===== src/rtl/bwt_mem_req_queue_if.sv =====
// Memory read-request port of the backward occurrence request queue.
// The queue side (master) drives valid/addr/tag; the memory side (slave) drives ready.
interface bwt_mem_req_queue_if #(
   parameter int RN_W = 6
);
   logic            mem_req_valid;
   logic            mem_req_ready;
   logic [41:0]     mem_req_addr;
   logic [RN_W:0]   mem_req_tag;

   modport master (
      output mem_req_valid,
      output mem_req_addr,
      output mem_req_tag,
      input  mem_req_ready
   );

   modport slave (
      input  mem_req_valid,
      input  mem_req_addr,
      input  mem_req_tag,
      output mem_req_ready
   );
endinterface


===== src/rtl/bwt_mem_req_queue.sv =====
// Buffers backward occurrence requests {read_num, addr_k, addr_l} and serialises
// each into a tagged k read followed by an l read; raises the pipeline stall near full.
module bwt_mem_req_queue #(
   parameter int DEPTH        = 16,
   parameter int PTR_W        = 4,
   parameter int STALL_MARGIN = 2,
   parameter int RN_W         = 6
) (
   input  logic                 clk,
   input  logic                 rst,
   input  logic                 request_valid,
   input  logic [RN_W-1:0]      read_num,
   input  logic [41:0]          addr_k,
   input  logic [41:0]          addr_l,
   output logic                 stall,
   bwt_mem_req_queue_if.master  mem,
   output logic [PTR_W:0]       occupancy,
   output logic                 overflow_err
);

   localparam logic [1:0] IDLE   = 2'd0;
   localparam logic [1:0] SEND_K = 2'd1;
   localparam logic [1:0] SEND_L = 2'd2;

   localparam logic [PTR_W:0]   DEPTH_V  = (PTR_W+1)'(DEPTH);
   localparam logic [PTR_W:0]   MARGIN_V = (PTR_W+1)'(STALL_MARGIN);
   localparam logic [PTR_W:0]   OCC_ONE  = (PTR_W+1)'(1);
   localparam logic [PTR_W-1:0] PTR_ONE  = PTR_W'(1);

   logic [RN_W-1:0]  ram_rn [DEPTH];
   logic [41:0]      ram_k  [DEPTH];
   logic [41:0]      ram_l  [DEPTH];

   logic [PTR_W-1:0] wr_ptr;
   logic [PTR_W-1:0] rd_ptr;
   logic [1:0]       state;
   logic [1:0]       state_next;
   logic             full;
   logic             push;
   logic             drop;
   logic             pop;
   logic [PTR_W:0]   occ_next;
   logic [PTR_W:0]   free_next;

   assign full = (occupancy == DEPTH_V);
   // A request seen while stalled is simply not taken; upstream re-presents it.
   assign push = request_valid && !stall && !full;
   assign drop = request_valid && !stall && full;
   assign pop  = (state == SEND_L) && mem.mem_req_ready;

   always_comb begin
      occ_next = occupancy;
      case ({push, pop})
         2'b10:   occ_next = occupancy + OCC_ONE;
         2'b01:   occ_next = occupancy - OCC_ONE;
         default: occ_next = occupancy;
      endcase
   end

   assign free_next = DEPTH_V - occ_next;

   always_comb begin
      state_next = state;
      case (state)
         IDLE:    if (occupancy != '0) state_next = SEND_K;
         SEND_K:  if (mem.mem_req_ready) state_next = SEND_L;
         SEND_L:  if (mem.mem_req_ready) state_next = (occ_next != '0) ? SEND_K : IDLE;
         default: state_next = IDLE;
      endcase
   end

   always_ff @(posedge clk or negedge rst) begin
      if (!rst) begin
         state        <= IDLE;
         wr_ptr       <= '0;
         rd_ptr       <= '0;
         occupancy    <= '0;
         stall        <= 1'b0;
         overflow_err <= 1'b0;
      end else begin
         state     <= state_next;
         occupancy <= occ_next;
         stall     <= (free_next <= MARGIN_V);
         if (push) wr_ptr <= wr_ptr + PTR_ONE;
         if (pop)  rd_ptr <= rd_ptr + PTR_ONE;
         if (drop) overflow_err <= 1'b1;
      end
   end

   // Entry storage carries no reset; only the pointers define what is valid.
   always_ff @(posedge clk) begin
      if (push) begin
         ram_rn[wr_ptr] <= read_num;
         ram_k[wr_ptr]  <= addr_k;
         ram_l[wr_ptr]  <= addr_l;
      end
   end

   always_comb begin
      mem.mem_req_valid = 1'b0;
      mem.mem_req_addr  = '0;
      mem.mem_req_tag   = '0;
      case (state)
         SEND_K: begin
            mem.mem_req_valid = 1'b1;
            mem.mem_req_addr  = ram_k[rd_ptr];
            mem.mem_req_tag   = {ram_rn[rd_ptr], 1'b0};
         end
         SEND_L: begin
            mem.mem_req_valid = 1'b1;
            mem.mem_req_addr  = ram_l[rd_ptr];
            mem.mem_req_tag   = {ram_rn[rd_ptr], 1'b1};
         end
         default: begin
            mem.mem_req_valid = 1'b0;
         end
      endcase
   end

endmodule


===== src/flat_wrapper.sv =====
// flat-port wrapper written by rule: the top's interface ports become plain ports
module bwt_mem_req_queue_flat 
#(
   parameter int DEPTH        = 16,
   parameter int PTR_W        = 4,
   parameter int STALL_MARGIN = 2,
   parameter int RN_W         = 6
)
  (clk, rst, request_valid, read_num, addr_k, addr_l, stall, occupancy, overflow_err, mem_mem_req_valid, mem_mem_req_addr, mem_mem_req_tag, mem_mem_req_ready);
  bwt_mem_req_queue_if #(.RN_W(RN_W)) mem_i ();
  input  logic clk;
  input  logic rst;
  input  logic request_valid;
  input  logic [RN_W-1:0] read_num;
  input  logic [41:0] addr_k;
  input  logic [41:0] addr_l;
  output logic stall;
  output logic [PTR_W:0] occupancy;
  output logic overflow_err;
  output wire logic [$bits(mem_i.mem_req_valid)-1:0] mem_mem_req_valid;
  output wire logic [$bits(mem_i.mem_req_addr)-1:0] mem_mem_req_addr;
  output wire logic [$bits(mem_i.mem_req_tag)-1:0] mem_mem_req_tag;
  input wire logic [$bits(mem_i.mem_req_ready)-1:0] mem_mem_req_ready;
  assign mem_mem_req_valid = mem_i.mem_req_valid;
  assign mem_mem_req_addr = mem_i.mem_req_addr;
  assign mem_mem_req_tag = mem_i.mem_req_tag;
  assign mem_i.mem_req_ready = mem_mem_req_ready;
  bwt_mem_req_queue #(.DEPTH(DEPTH), .PTR_W(PTR_W), .STALL_MARGIN(STALL_MARGIN), .RN_W(RN_W)) u_core (.clk(clk), .rst(rst), .request_valid(request_valid), .read_num(read_num), .addr_k(addr_k), .addr_l(addr_l), .stall(stall), .mem(mem_i), .occupancy(occupancy), .overflow_err(overflow_err));
endmodule

===== config.mk =====
export PLATFORM = asap7
export DESIGN_NAME = bwt_mem_req_queue_flat
export DESIGN_NICKNAME = d
export VERILOG_FILES = /design/src/rtl/bwt_mem_req_queue_if.sv /design/src/rtl/bwt_mem_req_queue.sv /design/src/flat_wrapper.sv
export SDC_FILE = /design/constraint.sdc
export NUM_CORES = 2
export LEC_CHECK = 0
export BUFFER_PORTS_ARGS = -buffer_cell BUFx2_ASAP7_75t_R
export CAP_MARGIN = 40
export CORE_UTILIZATION = 50
export CORNER = WC
export DETAILED_ROUTE_END_ITERATION = 10
export PLACE_DENSITY_LB_ADDON = 0.2
export REMOVE_ABC_BUFFERS = 1
export SETUP_SLACK_MARGIN = 10.0
export SKIP_LAST_GASP = 1
export SLEW_MARGIN = 20
export SYNTH_ARGS = -nofsm -noshare
export SYNTH_HDL_FRONTEND = slang
export SYNTH_SLANG_ARGS = --single-unit

===== constraint.sdc =====
# times in ps, capacitances in fF
create_clock -name clk -period 1165 [get_ports clk]
set_input_delay 174.75 -clock clk [delete_from_list [all_inputs] [get_ports clk]]
set_output_delay 174.75 -clock clk [all_outputs]
set_load 0.5 [all_outputs]

==> summary.txt <==
Outcome
  • Outcome: finished clean

Timing
  • Minimum clock period: a little over 1000 ps
  • Worst-Margin Slew: 307 ps
  • Worst hold margin: 60.0 ps
  • Crit share post-route: 88.9%
  • RSZ-0062 raised after global routing: no
  • Slew Limit Fails: 0
  • Worst Skew: approximately 13 ps
  • Final hold vios: 0
  • Setup slack after layout: 129 ps
  • Final setup vio count: 0
  • Fmax: 965 MHz
  • Slew Limit Headroom: 3.92%

Worst setup path
  • CP endpoint kind: primary output
  • Crit path cell chain: INVx4 > BUFx6f > OA211x2 > OR3x1 > OA211x2 > AO21x1 > AO21x1 > BUFx2
  • Worst path bufs/invs: 3
  • Crit-path slowest cell: DFFASRHQNx1
  • Crit Path Class: reg2out
  • Critical Path RT: ~990 ps
  • CP delay by family, top: compound AO/OA/AOI/OAI gates
  • Worst r2r dst: u_core.ram_l[2][31]
  • R2R setup slack: 418 ps
  • CP Launch Type: flop
  • Levels on crit path: 8
  • CP max stage delay: ~160 ps
  • Reg2Reg Depth: 10
  • Worst Path Arrival: 861 ps
  • Worst-path fanout max: 67
  • Reg2reg start: u_core.occupancy[1]

Logic synthesis
  • Yosys warns: 1
  • Seq/Total Area, Yosys: a little over two fifths
  • Avg Inst Size Synth: 0.124 um^2
  • Synth cell types: 32
  • Mapped Cells: 7922
  • Post-Syn Area: 982 um^2
  • #FFs+latches synth: 1457

CTS
  • TritonCTS clock tree: done
  • Clk sinks: 1457
  • Htree depth: 3
  • Clk root buf: BUFx16f
  • Worst-skew pair later-pin latency: 138 ps
  • Clock slew at reported path FFs: 23 ps
  • Hold_buf cts: 0
  • Post-CTS resize count: 0
  • Clk buf depth: 3
  • CTS Buf Count: 83
  • Number of setup buffers added after CTS: 0

Finish
  • Commonest non-fill, non-tap cells in the layout: AO21x1, DFFHQNx1, NOR2x1, NAND2x1, OA211x2
  • Layout cell share with drive strength beyond 1: 19.9%
  • Nets: 7706
  • Most common cell after layout, fill and taps aside: AO21x1
  • Antenna cells: 0
  • Layout Utilization: a little over half
  • Area growth syn-to-layout: 3.30%

Placed design
  • Routability cong.: around 0.55
  • Pre-CTS setup slack: 287 ps
  • Final HPWL DP: 11.8 mm
  • IO Port Bufs: 150

GRT
  • Pin count of the biggest net entering global routing: 91
  • First-pass GRT wire length: 32.1 mm
  • Gr usage total: 11.6%
  • Grt ovf: 0
  • Vias in the first global route: 57151

Floorplanning
  • Starting Density: 50.4%
  • DIE WIDTH: 46.3 um
  • Core area: 0.00195 mm^2
  • DIE AREA: 0.00214 mm^2
  • Boundary pin count: 151
  • Row cnt: 163
  • Die Span Y: between 40 and 50 um

Power
  • Static leakage: 11.0 uW
  • Max IR drop VDD: around 2.4 mV
  • Pwr dens: a little under 7000 mW/mm^2

Drt
  • Drt via density: 8.05
  • Initial DRT Pass Iterations: 4
  • Drt drc: 0
  • Post-route ant nets: 0
  • Wirelength per Cell: 2.66 um
  • Via count: 65117
  • Final wirelength: 21.5 mm
  • Initial DRC count: 1580

Min path
  • HP Class: in2async

Run
  • Max-cap violations: 0
-- cell usage after synthesis --
master / n / share of area, %
AO21x1: 1553 / 14
DFFHQNx1: 1440 / 43
NOR2x1: 1261 / 11
NAND2x1: 731 / 6.5
OA211x2: 658 / 7.8
INVx1: 650 / 2.9
BUFx2: 612 / 4.5
OR3x1: 258 / 2.3
OA21x2: 195 / 2.0
AND2x2: 165 / 1.5
AND3x1: 118 / 1.1
BUFx3: 92 / 0.82
OAI21x1: 81 / 0.96
OR2x2: 31 / 0.28
DFFASRHQNx1: 17 / 0.66
BUFx6f: 12 / 0.18
AND4x1: 9 / 0.094
XNOR2x2: 8 / 0.13
BUFx4f: 6 / 0.071
OR5x1: 6 / 0.071
NAND3x1: 4 / 0.065
OR4x1: 3 / 0.031
AND5x1: 2 / 0.024
AO21x2: 2 / 0.021
AND4x2: 1 / 0.012
AO211x2: 1 / 0.024
AO32x1: 1 / 0.012
AOI21x1: 1 / 0.012
FAx1: 1 / 0.021
INVx2: 1 / 0.0059
OA31x2: 1 / 0.022
TIEHIx1: 1 / 0.0045
-- registers in the layout (all words and copies together) (netlist names) --
name	flops
u_core.rd_ptr	4
u_core.ram_l	672
u_core.state	2
u_core.ram_k	672
u_core.ram_rn	96
u_core.stall	1
u_core.overflow_err	1
u_core.wr_ptr	4
u_core.occupancy	5
-- worst max-delay path by stage --
stage | slack, ps | start | endpoint
2_1_floorplan | -10769 | u_core.rd_ptr[0] | mem_mem_req_tag[1]
4_1_cts | 130 | u_core.rd_ptr[0] | mem_mem_req_addr[10]
3_5_place_dp | 287 | u_core.rd_ptr[0] | mem_mem_req_addr[10]
5_1_grt | 106 | u_core.rd_ptr[1] | mem_mem_req_addr[14]
6_report | 129 | u_core.rd_ptr[1] | mem_mem_req_addr[14]
3_3_place_gp | 287 | u_core.rd_ptr[0] | mem_mem_req_addr[10]
-- routing by layer --
layer / GRT usage (%) / share of wire (%) / wire (um) / up-vias
M3: 23.5 / 47 / 10100 / 3126
M4: 1.78 / 8.4 / 1800 / 257
M1: - / - / - / 25400
M5: 1.82 / 2.2 / 476 / 2
M2: 29.5 / 42 / 9080 / 36332
M6: 0 / 0 / 0 / 0
M7: 0 / 0 / 0 / -
-- where the power goes --
part | internal (uW) | switching, uW
Clock | 634 | 417
Combinational | 1690 | 1310
Sequential | 2310 | 441
Total | 4640 | 2170
-- metrics by stage --
step | power, uW | instance area (um^2) | instances | TNS (ps)
detailed placement | 5770 | 966 | 7921 | 0
finish | 6820 | 1010 | 8085 | 0
global route | 7050 | 1010 | 8085 | 0
CTS | 6810 | 1010 | 8072 | 0
floorplan | 5640 | 927 | 7216 | -865121
global placement | 5750 | 965 | 7916 | 0
-- cells by family after synthesis --
family / share of synthesized area, %
AOI/OAI and AO/OA: 24.7
xor gates and xnor gates: 0.131
adders and majority gates: 0.0208
buffers and inverters: 8.52
DFF: 43.4
other: 0.00446
and+or+nand+nor: 23.1
-- layout make-up --
class                   count  area, um^2
fillers                  9817         935
multi-input cells        5091         472
flip-flops and latches   1457         426
clock buffers             128        41.8
repair buffers            310        29.9
inverters                 651        28.7
well taps                 408        11.9
clock inverters            23        2.99
tie cells                  17       0.744
No activity file was read; power rests on OpenSTA's default activity.
